**src/rtl/pipe_pkg.sv**
```systemverilog
// Shared definitions for the pipeline sequencing controller.
// This covers opcode constants, the FSM state encoding and the flush NOP word.
package pipe_pkg;

   localparam logic [5:0] OP_RTYPE = 6'b000000;
   localparam logic [5:0] OP_LW    = 6'b100011;
   localparam logic [5:0] OP_SW    = 6'b101011;
   localparam logic [5:0] OP_BEQ   = 6'b000100;

   localparam logic [31:0] NOP = 32'h0000_0000;

   typedef enum logic [1:0] {
      ST_RUN   = 2'd0,
      ST_STALL = 2'd1,
      ST_FLUSH = 2'd2
   } state_e;

endpackage

```
**src/rtl/hazard_detect.sv**
```systemverilog
// Load-use hazard detection against the instruction held in decode.
// This block is purely combinational.
module hazard_detect
   import pipe_pkg::*;
(
   input  logic [31:0] id_instr,
   input  logic        ex_mem_read,
   input  logic [4:0]  ex_rt,
   output logic        hazard
);

   logic [5:0]  op;
   logic [4:0]  rs;
   logic [4:0]  rt;
   logic        uses_rs;
   logic        uses_rt;
   logic        unused_low;

   assign op         = id_instr[31:26];
   assign rs         = id_instr[25:21];
   assign rt         = id_instr[20:16];
   assign unused_low = ^id_instr[15:0];

   // lw only reads rs; rt is its destination, so a match on rt is not a hazard.
   assign uses_rs = (op == OP_RTYPE) || (op == OP_LW) || (op == OP_SW) || (op == OP_BEQ);
   assign uses_rt = (op == OP_RTYPE) || (op == OP_SW) || (op == OP_BEQ);

   assign hazard = ex_mem_read && (ex_rt != 5'd0) &&
                   ((uses_rs && (rs == ex_rt)) || (uses_rt && (rt == ex_rt)));

endmodule

```
**src/rtl/pipe_hazard_ctrl.sv**
```systemverilog
// Pipeline sequencing controller: it owns IF/ID, stalls on load-use and flushes on taken beq.
// It also keeps saturating event counters for stalls and flushes.
module pipe_hazard_ctrl #(
   parameter int unsigned CNT_W = 16,
   parameter logic [31:0] NOP   = pipe_pkg::NOP
) (
   input  logic             clk,
   input  logic             reset,
   input  logic [31:0]      if_instr,
   input  logic [31:0]      if_pc_plus4,
   input  logic             ex_mem_read,
   input  logic [4:0]       ex_rt,
   input  logic             mem_branch,
   input  logic             mem_zero,
   output logic [31:0]      id_instr,
   output logic [31:0]      id_pc_plus4,
   output logic             pc_write,
   output logic             pc_src,
   output logic             id_ex_bubble,
   output logic             flush_ex,
   output logic [1:0]       state_o,
   output logic [CNT_W-1:0] stall_cnt,
   output logic [CNT_W-1:0] flush_cnt
);

   import pipe_pkg::*;

   state_e            state_q, state_d;
   logic [31:0]       instr_q, pc_q;
   logic [CNT_W-1:0]  stall_cnt_q, flush_cnt_q;
   logic              hazard, taken, stall;
   logic              load_ifid, squash_ifid;

   hazard_detect u_hazard_detect (
      .id_instr    (instr_q),
      .ex_mem_read (ex_mem_read),
      .ex_rt       (ex_rt),
      .hazard      (hazard)
   );

   assign taken = mem_branch && mem_zero;
   // Decode holds a NOP right after a flush, so hazards are masked there.
   assign stall = hazard && (state_q != ST_FLUSH) && !taken;

   always_comb begin
      pc_write     = 1'b1;
      pc_src       = 1'b0;
      id_ex_bubble = 1'b0;
      flush_ex     = 1'b0;
      load_ifid    = 1'b1;
      squash_ifid  = 1'b0;
      state_d      = ST_RUN;
      if (taken) begin
         pc_src       = 1'b1;
         id_ex_bubble = 1'b1;
         flush_ex     = 1'b1;
         squash_ifid  = 1'b1;
         state_d      = ST_FLUSH;
      end else if (stall) begin
         pc_write     = 1'b0;
         id_ex_bubble = 1'b1;
         load_ifid    = 1'b0;
         state_d      = ST_STALL;
      end
   end

   always_ff @(posedge clk) begin
      if (reset) begin
         state_q     <= ST_RUN;
         instr_q     <= NOP;
         pc_q        <= 32'd0;
         stall_cnt_q <= '0;
         flush_cnt_q <= '0;
      end else begin
         state_q <= state_d;
         if (squash_ifid) begin
            instr_q <= NOP;
            pc_q    <= 32'd0;
         end else if (load_ifid) begin
            instr_q <= if_instr;
            pc_q    <= if_pc_plus4;
         end
         if (stall && (stall_cnt_q != '1)) begin
            stall_cnt_q <= stall_cnt_q + 1'b1;
         end
         if (taken && (flush_cnt_q != '1)) begin
            flush_cnt_q <= flush_cnt_q + 1'b1;
         end
      end
   end

   assign id_instr    = instr_q;
   assign id_pc_plus4 = pc_q;
   assign state_o     = state_q;
   assign stall_cnt   = stall_cnt_q;
   assign flush_cnt   = flush_cnt_q;

endmodule

```
**config.mk**
```make
export PLATFORM = ihp-sg13g2
export DESIGN_NAME = pipe_hazard_ctrl
export DESIGN_NICKNAME = d
export VERILOG_FILES = /design/src/rtl/pipe_pkg.sv /design/src/rtl/hazard_detect.sv /design/src/rtl/pipe_hazard_ctrl.sv
export SDC_FILE = /design/constraint.sdc
export NUM_CORES = 1
export LEC_CHECK = 0
export BUFFER_PORTS_ARGS = -buffer_cell sg13g2_buf_2
export CORE_AREA = 22 22 210 138
export DETAILED_ROUTE_END_ITERATION = 16
export DIE_AREA = 0 0 232 160
export PLACE_DENSITY = 0.66
export SETUP_SLACK_MARGIN = 0.15
export SYNTH_ARGS = -nofsm -noshare
export SYNTH_HDL_FRONTEND = slang
export SYNTH_SLANG_ARGS = --single-unit
```
**constraint.sdc**
```tcl
create_clock -name clk -period 3.3 [get_ports clk]
set_input_delay 0.33 -clock clk [delete_from_list [all_inputs] [get_ports clk]]
set_output_delay 0.33 -clock clk [all_outputs]
set_load 0.02 [all_outputs]
```
Word level (Yosys, flattened, before mapping):

Cells that the tools add are included.

* muxes and demuxes: 7
* shift operators: 0
* $add $sub $neg: 2
* magnitude comparators: 0
* reductions and logical operators: 20
* bitwise logic cells: 0
* eq/ne operators: 8
* multipliers: 0
* div/mod/pow operators: 0

Operators with widths (number)
* $add 16x1->16 const B: 2
* $ne 16x16->1 const B: 2
* $eq 6x6->1 const B: 2
* $eq 5x5->1: 2
* $logic_and 1x1->1: 9
* $eq 6x3->1 const B: 1
* $logic_not 6->1: 1
* $logic_or 1x1->1: 6
* $mux 1: 6
* $reduce_bool 5->1: 1
* $reduce_or 2->1: 2
* $mux 2: 1
* $ne 2x2->1 const B: 1
* $logic_not 1->1: 1

* input bits: 74
* latch bits: 0
* bits in registers: 98
* memories kept: 0
* output and inout port bits: 102
* bits in read-only memories: 0
* RAM bits: 0
* word-level logic and storage cells: 43

Longest topological paths before layout:

Gate-level depths: netlist (run 1).

* depth in word-level cells: 11
* gate-level depth with buffers: 12
* gate-level depth less buffers: 8

Cells and area by module:

A second synthesis (run 1) with hierarchy kept.

* cells, all modules: 504
* area, all modules: 8440.6 um^2

By module, submodules not included
* pipe_hazard_ctrl: times used 1, seq. area each 4800.9 um^2, area an instance 8141.2 um^2, cells each 481
* hazard_detect: times used 1, seq. area each 0.0 um^2, area an instance 299.4 um^2, cells each 23

Worst setup path after synthesis (run 1):

OpenSTA, ideal clock, no wires.

* path kind: input to output
* from: in mem_zero
* to: out id_ex_bubble
* buffers on the path: 3
* stages on the path: 10
* arrival time: 1300 ps
* setup slack: 1670 ps
* required time: 2970 ps
* cells stage by stage: nand2_2 > inv_1 > nor4_1 > nand3_1 > buf_2 > nor2_2 > buf_8 > inv_4 > buf_2 > nand2_1

* word-level cells in the longest chain between the ends: 5

Ends and longest elaborated chain
* from (decl): RTL line pipe_hazard_ctrl.sv:14 `input logic mem_zero,`
* $logic_and 1x1->1 (*): RTL line pipe_hazard_ctrl.sv:41 `assign taken = mem_branch && mem_zero;`
* $logic_not 1->1: RTL line pipe_hazard_ctrl.sv:43 `assign stall = hazard && (state_q != ST_FLUSH) && !taken;`
* $logic_and 1x1->1: RTL line pipe_hazard_ctrl.sv:43
* $mux 1: RTL line pipe_hazard_ctrl.sv:59 `end else if (stall) begin`
* $mux 1 (*): RTL line pipe_hazard_ctrl.sv:53 `if (taken) begin`
* to (decl): RTL line pipe_hazard_ctrl.sv:19 `output logic id_ex_bubble,`

Every way passes the cells marked *; elsewhere a longest branch is shown, timed or not.

Worst setup path after layout (run 1):

* from: reg instr_q[30], in the netlist id_instr[30]
* to: out pc_write

* word-level cells in the longest chain between the ends: 11
* elaborated cells between the ends (all ways): 17
* classes of those cells: 3 x eq/ne; 2 x mux; 12 x reduce/logical

Ends and longest elaborated chain
* from (decl): RTL line pipe_hazard_ctrl.sv:29 `logic [31:0] instr_q, pc_q;`
* from (signal assigned): RTL line pipe_hazard_ctrl.sv:80 `instr_q <= if_instr;`
* $eq 6x6->1 or $logic_not 6->1 (tied branches): RTL line hazard_detect.sv:25, hazard_detect.sv:26
* $logic_or 1x1->1 (3 in a row): RTL line hazard_detect.sv:25 `assign uses_rs = (op == OP_RTYPE) || (op == OP_LW) || (op == OP_SW) || (op == OP_BEQ);`
* $logic_and 1x1->1: RTL line hazard_detect.sv:29 `((uses_rs && (rs == ex_rt)) || (uses_rt && (rt == ex_rt)));`
* $logic_or 1x1->1 (*): RTL line hazard_detect.sv:29
* $logic_and 1x1->1 (*): RTL line hazard_detect.sv:28 `assign hazard = ex_mem_read && (ex_rt != 5'd0) &&`
* $logic_and 1x1->1 (*) (2 in a row): RTL line pipe_hazard_ctrl.sv:43
* $mux 1 (*): RTL line pipe_hazard_ctrl.sv:59
* $mux 1 (*): RTL line pipe_hazard_ctrl.sv:53
* to (decl): RTL line pipe_hazard_ctrl.sv:17 `output logic pc_write,`

Marked as above.

==> results of run 1 <==
==> cells in the final DEF, fill, tap and decap left out, types with 10 or more instances in the layout <==
| master | instances |
|---|---|
| sg13g2_xnor2_1 | 16 |
| sg13g2_buf_2 | 175 |
| sg13g2_buf_1 | 38 |
| sg13g2_buf_16 | 16 |
| sg13g2_nor3_1 | 10 |
| sg13g2_nor2_1 | 36 |
| sg13g2_nand2_1 | 140 |
| sg13g2_inv_1 | 25 |
| sg13g2_tiehi | 98 |
| sg13g2_xor2_1 | 16 |
| sg13g2_dfrbpq_1 | 98 |
| sg13g2_nor4_1 | 16 |
| sg13g2_a21oi_1 | 67 |
==> per-stage QoR <==
stage | instance area [µm²] | cells
after CTS | 11400 | 799
after global routing | 11400 | 799
after floorplan | 9010 | 585
after global placement | 10600 | 768
final | 11400 | 799
after detailed placement | 10600 | 768
==> tightest hold or removal path: cells and delay by family <==
kind                   cells  cell delay, ns
buffers and inverters      2            0.09
and+or+nand+nor            1            0.04
==> worst max-delay path by stage <==
stage | start | to | slack [ns]
2_1_floorplan | mem_zero | id_ex_bubble | 1.67
3_3_place_gp | mem_zero | id_pc_plus4[25] | 1.08
3_5_place_dp | mem_zero | id_pc_plus4[24] | 0.99
4_1_cts | id_instr[30] | pc_write | 1.16
5_1_grt | id_instr[30] | id_pc_plus4[5] | 1.04
6_report | id_instr[30] | pc_write | 1.20
==> routing by layer <==
| layer | GRT usage (%) | up-vias | part of all wire, % |
|---|---|---|---|
| Metal5 | 0 | - | 0 |
| Metal4 | 0 | 0 | 1.2 |
| Metal3 | 11.6 | 50 | 44 |
| Metal2 | 17.5 | 1831 | 54 |
| Metal1 | - | 2206 | - |
==> sequential cells by signal (all words and copies together) (netlist names) <==
register     cells
id_instr        32
id_pc_plus4     32
flush_cnt       16
stall_cnt       16
state_o          2
==> report_power, final <==
| group | switching [µW] | internal [µW] |
|---|---|---|
| clock network | 366 | 738 |
| logic | 102 | 66.5 |
| registers | 18.5 | 1650 |
==> cell usage after synthesis <==
master,instances,area (µm²)
sg13g2_nand2_1,140,1020
sg13g2_nor2_1,36,261
sg13g2_mux2_1,2,36.3
sg13g2_buf_2,14,127
sg13g2_buf_8,2,47.2
sg13g2_a22oi_1,1,10.8
sg13g2_nand3_1,8,72.6
sg13g2_nand2b_1,3,27.2
sg13g2_tiehi,1,7.26
sg13g2_nand4_1,8,87.1
sg13g2_buf_1,12,87.1
sg13g2_or4_1,2,29.0
sg13g2_or3_1,1,12.7
sg13g2_nor3_1,10,90.7
sg13g2_and2_1,2,18.1
sg13g2_o21ai_1,3,27.2
sg13g2_nor4_1,16,174
sg13g2_buf_4,2,29.0
sg13g2_dfrbpq_1,98,4800
sg13g2_nand2_2,1,10.9
sg13g2_xnor2_1,16,232
sg13g2_xor2_1,16,232
sg13g2_nor3_2,3,49.0
sg13g2_nor2b_1,3,27.2
sg13g2_a221oi_1,1,14.5
sg13g2_a21oi_1,67,608
sg13g2_inv_4,1,10.9
sg13g2_nor2_2,2,21.8
sg13g2_and4_1,5,72.6
sg13g2_or2_1,1,9.07
sg13g2_inv_1,11,59.9
==> cell families after synthesis <==
kind of cell | synth area share, %
xor gates and xnor gates | 5.59
AOI/OAI and AO/OA | 7.95
DFF | 57.8
and+or+nand+nor | 23.8
buffers and inverters | 4.34
muxes | 0.437
other | 0.0873
==> cell type report <==
class | instances | share of cell area, %
clock buffer | 17 | 6.57
clock inverter | 14 | 0.668
inverter | 12 | 0.620
multi-input combinational | 347 | 27.5
sequential | 98 | 42.1
tie | 98 | 6.23
timing repair buffer | 213 | 16.3
==> impl_results.html, run 1 <==
<table>
<tr><th>Metric</th><th>Value</th></tr>
<tr><th colspan="2">Power</th></tr>
<tr><td>Ratio of total power to cell area</td><td>258 mW/mm²</td></tr>
<tr><td>Power after layout</td><td>2950 µW</td></tr>
<tr><td>Static Leakage</td><td>0.674 µW</td></tr>
<tr><td>Maximum ir drop on the vdd rail</td><td>0.00502 V</td></tr>
<tr><th colspan="2">CTS</th></tr>
<tr><td>Clk root buf</td><td>sg13g2_buf_8</td></tr>
<tr><td>Number of buffers on the longest clock path</td><td>2</td></tr>
<tr><td># Post-CTS Setup Buffers</td><td>0</td></tr>
<tr><td>Hold-fix buffer count after cts</td><td>0</td></tr>
<tr><td>Clock tree from TritonCTS</td><td>built</td></tr>
<tr><td>H-tree levels</td><td>4</td></tr>
<tr><td>Total CTS buffers</td><td>17</td></tr>
<tr><td>Number of clock sinks</td><td>98</td></tr>
<tr><td># resized after CTS</td><td>0</td></tr>
<tr><td>Clock input transition at the sequential cells of the worst setup and hold paths</td><td>0.03 ns</td></tr>
<tr><td>Later-pin clock latency in the skew report</td><td>0.29 ns</td></tr>
<tr><th colspan="2">Floorplan</th></tr>
<tr><td>Number of ports placed on the die boundary</td><td>176</td></tr>
<tr><td>Effective utilization at floorplan</td><td>39.0%</td></tr>
<tr><td>Floorplan die width</td><td>232 µm</td></tr>
<tr><td>Core area</td><td>0.0213 mm²</td></tr>
<tr><td>Die extent in y</td><td>160 µm</td></tr>
<tr><td>Area of the die</td><td>0.0371 mm²</td></tr>
<tr><td>Number of placement rows</td><td>30</td></tr>
<tr><td>Tap cells</td><td>0</td></tr>
<tr><th colspan="2">Status</th></tr>
<tr><td>Outcome</td><td>finished with violations</td></tr>
<tr><td>Violations in the final reports</td><td>fanout limit</td></tr>
<tr><th colspan="2">Cells and area</th></tr>
<tr><td>Fraction of final layout cells with drive strength greater than 1</td><td>24.9%</td></tr>
<tr><td>Fin nets</td><td>861</td></tr>
<tr><td>Area growth from synthesis to layout</td><td>37.3%</td></tr>
<tr><td>Fill cell instance count of the final layout</td><td>1,233</td></tr>
<tr><td>Area used by multi-input combinational logic</td><td>0.00314 mm²</td></tr>
<tr><td>Area occupied by registers</td><td>0.00480 mm²</td></tr>
<tr><td>Inserted Diodes</td><td>0</td></tr>
<tr><td>Final core utilization</td><td>53.6%</td></tr>
<tr><th colspan="2">Worst setup path</th></tr>
<tr><td>Peak fanout along the critical path</td><td>7</td></tr>
<tr><td>Worst reg-to-reg setup slack</td><td>1.23 ns</td></tr>
<tr><td>Sequence of cells on the critical path</td><td>nor4_1 -&gt; nand3_1 -&gt; nor2_2 -&gt; inv_4 -&gt; buf_1 -&gt; buf_1 -&gt; buf_2</td></tr>
<tr><td>Largest stage delay on the critical path</td><td>0.35 ns</td></tr>
<tr><td>Bufs and invs on worst path</td><td>4</td></tr>
<tr><td>Largest delay share family, worst path</td><td>simple AND/OR/NAND/NOR gates</td></tr>
<tr><td>Logic depth of the worst setup path including buffers</td><td>7</td></tr>
<tr><td>CP Data Required Time</td><td>2.97 ns</td></tr>
<tr><td>Cell repeated most along the worst path</td><td>sg13g2_buf_1</td></tr>
<tr><td>Data arrival at the endpoint of the critical path</td><td>1.77 ns</td></tr>
<tr><td>Worst R2R Path Depth</td><td>9</td></tr>
<tr><td>Startpoint of the worst register-to-register path</td><td>id_instr[30]</td></tr>
<tr><td>CP Capture Type</td><td>output port</td></tr>
<tr><td>Critical path class</td><td>reg2out</td></tr>
<tr><td>Worst-path cell with the longest stage delay</td><td>sg13g2_nand3_1</td></tr>
<tr><td>End of the worst register-to-register path</td><td>id_pc_plus4[5]</td></tr>
<tr><td>Kind of start point of the critical path</td><td>flop</td></tr>
<tr><th colspan="2">Drt</th></tr>
<tr><td>Number of vias per cell</td><td>5.12</td></tr>
<tr><td>Number of nets with antenna violations after routing</td><td>0</td></tr>
<tr><td>Total wire length after detailed routing</td><td>19.8 mm</td></tr>
<tr><td>Metal3 wire len</td><td>8.80 mm</td></tr>
<tr><td>Routed via count</td><td>4,087</td></tr>
<tr><td>Router iterations before antenna repair</td><td>4</td></tr>
<tr><td>Metal4 wire length</td><td>234 µm</td></tr>
<tr><td>Iteration-0 DRC count of the detailed router</td><td>159</td></tr>
<tr><td>Routed Metal2 length</td><td>10.8 mm</td></tr>
<tr><td>Average wire per cell in the routed design</td><td>24.8 µm</td></tr>
<tr><td>Detailed-route DRC error count</td><td>0</td></tr>
<tr><th colspan="2">Timing</th></tr>
<tr><td>Post-route minimum period</td><td>2.10 ns</td></tr>
<tr><td>Slew Limit Headroom</td><td>83.7%</td></tr>
<tr><td>Number of max-fanout violations in the final report</td><td>1</td></tr>
<tr><td>Final-report hold violation count</td><td>0</td></tr>
<tr><td>Unrepaired setup endpoints after global routing</td><td>false</td></tr>
<tr><td>Slew Viols, Final</td><td>0</td></tr>
<tr><td>Fmax</td><td>475 MHz</td></tr>
<tr><td>Total negative slack for setup checks</td><td>0 ns</td></tr>
<tr><td>Final number of setup-violating endpoints</td><td>0</td></tr>
<tr><td>Skew final</td><td>0.00393 ns</td></tr>
<tr><td>Minimum hold slack</td><td>0.205 ns</td></tr>
<tr><td>Worst setup slack after layout</td><td>1.20 ns</td></tr>
<tr><td>Worst-Margin Slew</td><td>0.408 ns</td></tr>
<tr><td>Fraction of the cycle the final worst path needs</td><td>63.7%</td></tr>
<tr><th colspan="2">Yosys</th></tr>
<tr><td>Per-instance average area after synthesis</td><td>17.0 µm²</td></tr>
<tr><td>Area of the mapped netlist</td><td>0.00831 mm²</td></tr>
<tr><td>Portion of the post-synthesis area used by sequential elements</td><td>57.8%</td></tr>
<tr><td>Ys Warns</td><td>1</td></tr>
<tr><td>Post-Synthesis Cells</td><td>488</td></tr>
<tr><td>Unique cell type count in the Yosys netlist</td><td>31</td></tr>
<tr><td>Number of synthesized register bits</td><td>98</td></tr>
<tr><th colspan="2">Global route</th></tr>
<tr><td>Pin count of the biggest net entering global routing</td><td>17</td></tr>
<tr><td>Global-route usage over all layers</td><td>7.11%</td></tr>
<tr><td>Initial antenna violation count</td><td>0</td></tr>
<tr><td>Number of global-route vias before repair</td><td>4,373</td></tr>
<tr><td>Leftover overflow at the end of global routing</td><td>0</td></tr>
<tr><td>Global-route wire length before repair</td><td>30.2 mm</td></tr>
<tr><th colspan="2">Placement</th></tr>
<tr><td>Detail Placement HPWL</td><td>16.4 mm</td></tr>
<tr><td>Worst setup timing slack at the placement stage</td><td>0.993 ns</td></tr>
<tr><td>Count of buffers inserted at the top-level ports</td><td>175</td></tr>
<tr><td>Weighted congestion reported at the end of routability-driven placement</td><td>0.575</td></tr>
<tr><th colspan="2">Worst hold path</th></tr>
<tr><td>Source of the worst hold timing path</td><td>if_instr[30]</td></tr>
<tr><td>Kind of path behind the tightest hold check</td><td>in2reg</td></tr>
<tr><td>Cell count of the worst hold path</td><td>3</td></tr>
<tr><td>Hold worst-path end</td><td>id_instr[30]</td></tr>
<tr><th colspan="2">Job</th></tr>
<tr><td>Max-cap check violation count</td><td>0</td></tr>
</table>
Note: power is estimated with default switching activity, not from simulation.
==> run 2: changes to the inputs <==
Settings changed: ABC_AREA from default to 1, CORE_AREA 22 22 210 138 to 22 22 211 139, DIE_AREA 0 0 232 160 to 0 0 233 161, PLACE_DENSITY 0.66 to 0.65.
Clock period 3.3 ns to 2 ns, I/O delays scaled along.
==> impl_results.html, run 2 <==
<table>
<tr><th>Metric</th><th>Value</th></tr>
<tr><th colspan="2">CTS</th></tr>
<tr><td>Hold-fix buffer count after cts</td><td>0 (unchanged)</td></tr>
<tr><td>Clock tree from TritonCTS</td><td>built</td></tr>
<tr><td>Clock input transition at the sequential cells of the worst setup and hold paths</td><td>0.03 ns (about the same)</td></tr>
<tr><td>H-tree levels</td><td>4 (unchanged)</td></tr>
<tr><td>Number of clock sinks</td><td>98 (unchanged)</td></tr>
<tr><td>Later-pin clock latency in the skew report</td><td>0.30 ns (about the same)</td></tr>
<tr><td>Clk root buf</td><td>sg13g2_buf_8</td></tr>
<tr><td>Number of buffers on the longest clock path</td><td>2 (unchanged)</td></tr>
<tr><td>Total CTS buffers</td><td>17 (unchanged)</td></tr>
<tr><th colspan="2">Yosys</th></tr>
<tr><td>Top cells by instance count after synthesis</td><td>sg13g2_dfrbpq_1 (98), sg13g2_inv_1 (93), sg13g2_a21oi_1 (86)</td></tr>
<tr><td>Dominant register cell in the synthesized netlist</td><td>sg13g2_dfrbpq_1</td></tr>
<tr><td>Top area cells in the synthesized netlist</td><td>sg13g2_dfrbpq_1 (57%), sg13g2_a21oi_1 (9.3%), sg13g2_o21ai_1 (7.0%), sg13g2_inv_1 (6.0%), sg13g2_nand2_1 (4.3%)</td></tr>
<tr><td>Post-Synthesis Cells</td><td>534 (+9.4%)</td></tr>
<tr><td>Ys Warns</td><td>1 (unchanged)</td></tr>
<tr><td>Area of the mapped netlist</td><td>0.00842 mm² (+1.4%)</td></tr>
<tr><td>Per-instance average area after synthesis</td><td>15.8 µm² (-7.4%)</td></tr>
<tr><td>Cell accounting for the most synthesized area</td><td>sg13g2_dfrbpq_1</td></tr>
<tr><td>Unique cell type count in the Yosys netlist</td><td>31 (unchanged)</td></tr>
<tr><td>Top cell type's share of synthesized area</td><td>57.0% (-0.78 points)</td></tr>
<tr><td>Most common cell in the netlist</td><td>sg13g2_dfrbpq_1</td></tr>
<tr><td>Portion of the post-synthesis area used by sequential elements</td><td>57.0% (-0.78 points)</td></tr>
<tr><td>Number of synthesized register bits</td><td>98 (unchanged)</td></tr>
<tr><th colspan="2">Global route</th></tr>
<tr><td>Global-route wire length before repair</td><td>30.8 mm (+2.3%)</td></tr>
<tr><td>Initial antenna violation count</td><td>0 (unchanged)</td></tr>
<tr><td>Metal2 GRT Util</td><td>18.9% (+1.4 points)</td></tr>
<tr><td>Metal3 layer usage reported by global route</td><td>11.0% (-0.55 points)</td></tr>
<tr><td>Metal4 usage in global routing</td><td>0.0236% (+0.024 points)</td></tr>
<tr><td>Leftover overflow at the end of global routing</td><td>0 (unchanged)</td></tr>
<tr><td>Number of global-route vias before repair</td><td>4,430 (+1.3%)</td></tr>
<tr><td>Pin count of the biggest net entering global routing</td><td>17 (unchanged)</td></tr>
<tr><td>Layer with the highest usage</td><td>Metal2</td></tr>
<tr><td>Global-route usage over all layers</td><td>7.25% (+0.15 points)</td></tr>
<tr><th colspan="2">Drt</th></tr>
<tr><td>Routed via count</td><td>4,550 (+11%)</td></tr>
<tr><td>Router iterations before antenna repair</td><td>4 (unchanged)</td></tr>
<tr><td>Detailed-route DRC error count</td><td>0 (unchanged)</td></tr>
<tr><td>Iteration-0 DRC count of the detailed router</td><td>209 (+31%)</td></tr>
<tr><td>Total wire length after detailed routing</td><td>21.5 mm (+8.5%)</td></tr>
<tr><td>Number of nets with antenna violations after routing</td><td>0 (unchanged)</td></tr>
<tr><td>Number of vias per cell</td><td>5.08 (-0.72%)</td></tr>
<tr><td>Average wire per cell in the routed design</td><td>24.0 µm (-3.2%)</td></tr>
<tr><th colspan="2">Floorplan</th></tr>
<tr><td>Number of ports placed on the die boundary</td><td>176 (unchanged)</td></tr>
<tr><td>Effective utilization at floorplan</td><td>39.4% (+0.34 points)</td></tr>
<tr><td>Die extent in y</td><td>161 µm (+0.63%)</td></tr>
<tr><td>Core area</td><td>0.0214 mm² (+0.51%)</td></tr>
<tr><td>Area of the die</td><td>0.0375 mm² (+1.1%)</td></tr>
<tr><td>Number of placement rows</td><td>30 (unchanged)</td></tr>
<tr><td>Tap cells</td><td>0 (unchanged)</td></tr>
<tr><td>Floorplan die width</td><td>233 µm (+0.43%)</td></tr>
<tr><th colspan="2">Worst setup path</th></tr>
<tr><td>CP Capture Type</td><td>flop</td></tr>
<tr><td>Worst-path cell with the longest stage delay</td><td>sg13g2_dfrbpq_2</td></tr>
<tr><td>Worst reg-to-reg setup slack</td><td>0.12 ns (-1.11 ns)</td></tr>
<tr><td>Sequence of cells on the critical path</td><td>nand2_2 -&gt; nor3_2 -&gt; nand4_1 -&gt; buf_1 -&gt; buf_1 -&gt; buf_1 -&gt; buf_1 -&gt; buf_1 -&gt; buf_1 -&gt; buf_1 -&gt; buf_1 -&gt; buf_1 -&gt; buf_1 -&gt; buf_2 -&gt; nor2_2 -&gt; nand3_1 -&gt; a21oi_1</td></tr>
<tr><td>Peak fanout along the critical path</td><td>4 (-3)</td></tr>
<tr><td>Critical path class</td><td>reg2reg</td></tr>
<tr><td>Kind of start point of the critical path</td><td>flop</td></tr>
<tr><td>Data arrival at the endpoint of the critical path</td><td>2.04 ns (+0.27 ns)</td></tr>
<tr><td>Largest stage delay on the critical path</td><td>0.21 ns (-0.14 ns)</td></tr>
<tr><td>CP Data Required Time</td><td>2.16 ns (-0.81 ns)</td></tr>
<tr><td>Cell repeated most along the worst path</td><td>sg13g2_buf_1</td></tr>
<tr><th colspan="2">Status</th></tr>
<tr><td>Violations in the final reports</td><td>fanout limit</td></tr>
<tr><td>Outcome</td><td>finished with violations</td></tr>
<tr><th colspan="2">Placement</th></tr>
<tr><td>Weighted congestion reported at the end of routability-driven placement</td><td>0.566 (-1.7%)</td></tr>
<tr><td>Post-placement cell count</td><td>834 (+8.6%)</td></tr>
<tr><td>Detail Placement HPWL</td><td>17.4 mm (+5.9%)</td></tr>
<tr><td>Count of buffers inserted at the top-level ports</td><td>175 (unchanged)</td></tr>
<tr><th colspan="2">Power</th></tr>
<tr><td>Ratio of total power to cell area</td><td>404 mW/mm² (+56%)</td></tr>
<tr><td>Static Leakage</td><td>0.648 µW (-3.9%)</td></tr>
<tr><td>Maximum ir drop on the vdd rail</td><td>0.0165 V (+230%)</td></tr>
<tr><th colspan="2">Timing</th></tr>
<tr><td>Fraction of the cycle the final worst path needs</td><td>93.8%</td></tr>
<tr><td>Slew Limit Headroom</td><td>88.7% (+5.0 points)</td></tr>
<tr><td>Skew final</td><td>0.00951 ns (+0.00558 ns)</td></tr>
<tr><td>Fmax</td><td>533 MHz</td></tr>
<tr><td>Worst-Margin Slew</td><td>0.284 ns (-0.124 ns)</td></tr>
<tr><td>Unrepaired setup endpoints after global routing</td><td>true</td></tr>
<tr><td>Post-route minimum period</td><td>1.88 ns</td></tr>
<tr><td>Final number of setup-violating endpoints</td><td>0 (unchanged)</td></tr>
<tr><td>Total negative slack for setup checks</td><td>0 ns (unchanged)</td></tr>
<tr><td>Slew Viols, Final</td><td>0 (unchanged)</td></tr>
<tr><td>Number of max-fanout violations in the final report</td><td>1 (unchanged)</td></tr>
<tr><td>Final-report hold violation count</td><td>0 (unchanged)</td></tr>
<tr><th colspan="2">Cells and area</th></tr>
<tr><td>Inserted Diodes</td><td>0 (unchanged)</td></tr>
<tr><td>Count of placed standard cells in the final layout, fillers left out</td><td>896 (+12%)</td></tr>
<tr><td>Commonest cells after routing, fill and taps aside</td><td>sg13g2_buf_2 (187), sg13g2_inv_1 (105), sg13g2_tiehi (98), sg13g2_dfrbpq_1 (94), sg13g2_a21oi_1 (84)</td></tr>
<tr><td>Fraction of final layout cells with drive strength greater than 1</td><td>28.2% (+3.3 points)</td></tr>
<tr><td>Area growth from synthesis to layout</td><td>44.6%</td></tr>
<tr><td>Fin nets</td><td>958 (+11%)</td></tr>
<tr><td>Leading cell type in the layout, fill and taps excluded</td><td>sg13g2_buf_2</td></tr>
<tr><th colspan="2">Job</th></tr>
<tr><td>Max-cap check violation count</td><td>0 (unchanged)</td></tr>
<tr><th colspan="2">Worst hold path</th></tr>
<tr><td>Kind of path behind the tightest hold check</td><td>in2reg</td></tr>
</table>
[run 2: cell count changes after synthesis, sizes merged, moves of 7 or more]
cell	previous run	this run
nand2	141	56
inv	12	95
o21ai	3	65
a21oi	67	86
nor4	16	1
xor2	16	4
nor2b	3	13
xnor2	16	8
nor2	38	31
[run 2: final timing paths]
path                      to  cells past startpoint            start
max             flush_cnt[8]                     17     flush_cnt[1]
min             id_instr[31]                      3     if_instr[31]
max reg2reg     flush_cnt[8]                     17     flush_cnt[1]
min reg2reg  id_pc_plus4[22]                      2  id_pc_plus4[22]
[run 2: cells by family (layout without fill, tap and decap cells)]
logic type                after synthesis  in the layout  synth area share (%)
xor gates and xnor gates               12             12                  2.07
and+or+nand+nor                       143            143                  14.8
other                                   1             98                0.0862
DFF                                    98             98                  57.0
buffers and inverters                 124            389                  9.05
AOI/OAI and AO/OA                     156            156                  17.0
[run 2: stage by stage]
stage | total power (µW) | setup slack, ns | util (%) | hold WS [ns] | instance area (µm²)
final | 4920 | 0.124 | 56.9 | 0.0719 | 12200
after detailed placement | 3110 | 0.111 | 51.4 | 0.277 | 11000
after CTS | 4960 | 0.173 | 55.4 | 0.0566 | 11800
after global routing | 5060 | 0.0517 | 56.9 | 0.0414 | 12200
after floorplan | 2940 | 0.450 | - | 0.296 | 9130
after global placement | 3100 | 0.286 | 51.4 | 0.274 | 11000
[run 2: layout make-up]
class                      instances  area [µm²]
fill                            1198        9210
sequential                        98        4810
multi-input combinational        311        2890
timing repair buffer             263        2410
clock buffer                      17         749
tie                               98         711
inverter                          95         528
clock inverter                    14        76.2
[run 2: worst max-delay path: cells and delay by family, from the launching register on]
kind | cells | cell delay, ns
buffers and inverters | 11 | 0.80
and+or+nand+nor | 5 | 0.63
AOI/OAI and AO/OA | 1 | 0.11
DFF | 1 | 0.21
[run 2: report_power, final]
| part | internal (µW) | switching (µW) |
|---|---|---|
| combinational | 130 | 195 |
| clock | 1220 | 609 |
| sequential | 2740 | 29.2 |
[run 2: routing by layer]
layer	wire, µm	share of wire (%)	vias up
Metal1	-	-	2408
Metal2	12300	57	2027
Metal3	8720	41	110
Metal4	474	2.2	5
Metal5	10	0.047	-
[run 2: what timing repair did]
action	in CTS	in global routing
setup endpoints to repair	7	30
pin swaps	2	13
resized for setup	0	29
gates cloned	0	0
setup buffers	2	29
==> run 3: changes to the inputs <==
Settings changed: CORE_AREA 22 22 211 139 to 22 22 168 156, DIE_AREA 0 0 233 161 to 0 0 190 178, PLACE_DENSITY 0.65 to 0.72.
==> impl_results.html, run 3 (synthesis gave the netlist of run 2 again) <==
<table>
<tr><th>Metric</th><th>Value</th></tr>
<tr><th colspan="2">Status</th></tr>
<tr><td>Outcome</td><td>finished with violations</td></tr>
<tr><td>Violations in the final reports</td><td>fanout limit</td></tr>
<tr><th colspan="2">Global route</th></tr>
<tr><td>Leftover overflow at the end of global routing</td><td>0 (unchanged)</td></tr>
<tr><td>Initial antenna violation count</td><td>0 (unchanged)</td></tr>
<tr><td>Number of global-route vias before repair</td><td>4,402 (-0.63%)</td></tr>
<tr><td>Pin count of the biggest net entering global routing</td><td>17 (unchanged)</td></tr>
<tr><td>Global-route wire length before repair</td><td>30.1 mm (-2.3%)</td></tr>
<tr><td>Global-route usage over all layers</td><td>7.93% (+0.68 points)</td></tr>
<tr><th colspan="2">Timing</th></tr>
<tr><td>Skew final</td><td>0.0247 ns (+0.0152 ns)</td></tr>
<tr><td>Worst-Margin Slew</td><td>0.457 ns (+0.173 ns)</td></tr>
<tr><td>Number of max-fanout violations in the final report</td><td>1 (unchanged)</td></tr>
<tr><td>Fmax</td><td>566 MHz (+6.2%)</td></tr>
<tr><td>Total negative slack for setup checks</td><td>0 ns (unchanged)</td></tr>
<tr><td>Fraction of the cycle the final worst path needs</td><td>88.3% (-5.5 points)</td></tr>
<tr><td>Post-route minimum period</td><td>1.77 ns (-0.110 ns)</td></tr>
<tr><td>Final-report hold violation count</td><td>0 (unchanged)</td></tr>
<tr><td>Final number of setup-violating endpoints</td><td>0 (unchanged)</td></tr>
<tr><td>Unrepaired setup endpoints after global routing</td><td>true</td></tr>
<tr><td>Worst setup slack after layout</td><td>0.234 ns (+0.110 ns)</td></tr>
<tr><td>Slew Limit Headroom</td><td>81.8% (-6.9 points)</td></tr>
<tr><td>Slew Viols, Final</td><td>0 (unchanged)</td></tr>
<tr><th colspan="2">Job</th></tr>
<tr><td>Max-cap check violation count</td><td>0 (unchanged)</td></tr>
<tr><th colspan="2">Worst setup path</th></tr>
<tr><td>CP Data Required Time</td><td>2.17 ns (about the same)</td></tr>
<tr><td>Critical path class</td><td>reg2reg</td></tr>
<tr><td>Peak fanout along the critical path</td><td>4 (unchanged)</td></tr>
<tr><td>Largest stage delay on the critical path</td><td>0.20 ns (about the same)</td></tr>
<tr><td>Kind of start point of the critical path</td><td>flop</td></tr>
<tr><td>Sequence of cells on the critical path</td><td>nand2_2 -&gt; nor3_2 -&gt; nand4_1 -&gt; nor3_2 -&gt; nand4_1 -&gt; buf_2 -&gt; nor3_2 -&gt; nand3_1 -&gt; buf_2 -&gt; buf_2 -&gt; nand3_1 -&gt; nand2_1 -&gt; nor2_1</td></tr>
<tr><td>CP Capture Type</td><td>flop</td></tr>
<tr><td>Data arrival at the endpoint of the critical path</td><td>1.93 ns (-0.11 ns)</td></tr>
<tr><td>Worst-path cell with the longest stage delay</td><td>sg13g2_dfrbpq_2</td></tr>
<tr><th colspan="2">Placement</th></tr>
<tr><td>Count of buffers inserted at the top-level ports</td><td>175 (unchanged)</td></tr>
<tr><td>Placed cell areas</td><td>0.0110 mm² (-0.41%)</td></tr>
<tr><td>Weighted congestion reported at the end of routability-driven placement</td><td>0.627 (+11%)</td></tr>
<tr><td>Worst setup timing slack at the placement stage</td><td>0.180 ns (+0.0683 ns)</td></tr>
<tr><td>Detail Placement HPWL</td><td>16.5 mm (-5.1%)</td></tr>
<tr><th colspan="2">Power</th></tr>
<tr><td>Static Leakage</td><td>0.536 µW (-17%)</td></tr>
<tr><td>Ratio of total power to cell area</td><td>417 mW/mm² (+3.2%)</td></tr>
<tr><td>Maximum ir drop on the vdd rail</td><td>0.00528 V (-68%)</td></tr>
<tr><th colspan="2">CTS</th></tr>
<tr><td>H-tree levels</td><td>4 (unchanged)</td></tr>
<tr><td>Later-pin clock latency in the skew report</td><td>0.30 ns (about the same)</td></tr>
<tr><td>Clk root buf</td><td>sg13g2_buf_8</td></tr>
<tr><td>Number of clock sinks</td><td>98 (unchanged)</td></tr>
<tr><td>Clock tree from TritonCTS</td><td>built</td></tr>
<tr><td>Number of buffers on the longest clock path</td><td>2 (unchanged)</td></tr>
<tr><td>Hold-fix buffer count after cts</td><td>0 (unchanged)</td></tr>
<tr><td>Clock input transition at the sequential cells of the worst setup and hold paths</td><td>0.03 ns (about the same)</td></tr>
<tr><td>Total CTS buffers</td><td>17 (unchanged)</td></tr>
<tr><th colspan="2">Floorplan</th></tr>
<tr><td>Core area</td><td>0.0193 mm² (-9.8%)</td></tr>
<tr><td>Number of placement rows</td><td>35 (+17%)</td></tr>
<tr><td>Floorplan die width</td><td>190 µm (-18%)</td></tr>
<tr><td>Tap cells</td><td>0 (unchanged)</td></tr>
<tr><td>Number of ports placed on the die boundary</td><td>176 (unchanged)</td></tr>
<tr><td>Effective utilization at floorplan</td><td>43.6% (+4.3 points)</td></tr>
<tr><td>Area of the die</td><td>0.0338 mm² (-9.8%)</td></tr>
<tr><td>Die extent in y</td><td>178 µm (+11%)</td></tr>
<tr><th colspan="2">Cells and area</th></tr>
<tr><td>Final core utilization</td><td>61.4% (+4.4 points)</td></tr>
<tr><td>Area growth from synthesis to layout</td><td>40.6%</td></tr>
<tr><td>Leading cell type in the layout, fill and taps excluded</td><td>sg13g2_buf_2</td></tr>
<tr><td>Fin nets</td><td>931 (-2.8%)</td></tr>
<tr><td>Inserted Diodes</td><td>0 (unchanged)</td></tr>
<tr><td>Fill cell instance count of the final layout</td><td>1,044 (-13%)</td></tr>
<tr><td>Post-route design area</td><td>0.0118 mm² (-2.7%)</td></tr>
<tr><td>Commonest cells after routing, fill and taps aside</td><td>sg13g2_buf_2 (187), sg13g2_inv_1 (106), sg13g2_tiehi (98), sg13g2_dfrbpq_1 (96), sg13g2_a21oi_1 (86)</td></tr>
<tr><td>Area occupied by registers</td><td>0.00480 mm² (about the same)</td></tr>
<tr><td>Fraction of final layout cells with drive strength greater than 1</td><td>26.6% (-1.7 points)</td></tr>
<tr><td>Area used by multi-input combinational logic</td><td>0.00285 mm² (-1.4%)</td></tr>
<tr><th colspan="2">Drt</th></tr>
<tr><td>Routed via count</td><td>4,341 (-4.6%)</td></tr>
<tr><td>Number of nets with antenna violations after routing</td><td>0 (unchanged)</td></tr>
<tr><td>Iteration-0 DRC count of the detailed router</td><td>151 (-28%)</td></tr>
<tr><td>Router iterations before antenna repair</td><td>4 (unchanged)</td></tr>
<tr><td>Total wire length after detailed routing</td><td>20.1 mm (-6.3%)</td></tr>
<tr><td>Detailed-route DRC error count</td><td>0 (unchanged)</td></tr>
<tr><td>Average wire per cell in the routed design</td><td>23.2 µm (-3.4%)</td></tr>
<tr><td>Number of vias per cell</td><td>5.00 (-1.6%)</td></tr>
<tr><th colspan="2">Worst hold path</th></tr>
<tr><td>Kind of path behind the tightest hold check</td><td>in2reg</td></tr>
</table>
==> run 3: cell count changes in the layout (fill, tap and decap cells not counted), sizes merged <==
cell,change
buf,-27
==> run 3: cell type report <==
| type | instances | share of cell area (%) |
|---|---|---|
| Clock buffer | 17 | 6.33 |
| Multi-Input combinational cell | 311 | 24.1 |
| Inverter | 95 | 4.44 |
| Tie cell | 98 | 6.00 |
| Sequential cell | 98 | 40.6 |
| Timing Repair Buffer | 236 | 17.9 |
| Clock inverter | 14 | 0.643 |
==> run 3: worst paths after layout <==
path | startpoint | to | slack [ns] | cells past startpoint
max | flush_cnt[1] | flush_cnt[1] | 0.23 | 13
min | if_instr[27] | id_instr[27] | 0.07 | 3
min reg2reg | id_pc_plus4[3] | id_pc_plus4[3] | 0.28 | 2
max reg2reg | flush_cnt[1] | flush_cnt[1] | 0.23 | 13
==> run 3: critical path, delay by kind of cell (launching register included) <==
family	cells	cell delay, ns
buffers and inverters	3	0.32
flip-flops	1	0.20
AND/OR/NAND/NOR	10	1.10
==> run 3: stage by stage <==
| stage | cells | total power (µW) | hold WS, ns |
|---|---|---|---|
| floorplan | 631 | 2940 | 0.296 |
| global placement | 831 | 3100 | 0.273 |
| detailed placement | 831 | 3110 | 0.277 |
| CTS | 862 | 4960 | 0.0649 |
| global route | 869 | 5090 | 0.0131 |
| finish | 869 | 4930 | 0.0670 |
==> run 3: per-layer routing <==
layer,vias up,wire length (µm),GRT usage [%]
Metal1,2364,-,-
Metal2,1944,11000,20.1
Metal3,33,8950,12.6
Metal4,0,168,0
Metal5,-,0,0
==> run 3: timing repair <==
| action | in CTS | in global routing |
|---|---|---|
| setup buffers | 0 | 7 |
| endpoints found under the setup margin | 0 | 17 |
| gates resized for setup | 0 | 6 |
==> run 3: where the power goes <==
| group | switching [µW] | total [µW] | internal, µW |
|---|---|---|---|
| registers | 28.4 | 2770 | 2740 |
| logic | 193 | 324 | 131 |
| clock network | 627 | 1850 | 1220 |
| total | 848 | 4930 | 4090 |
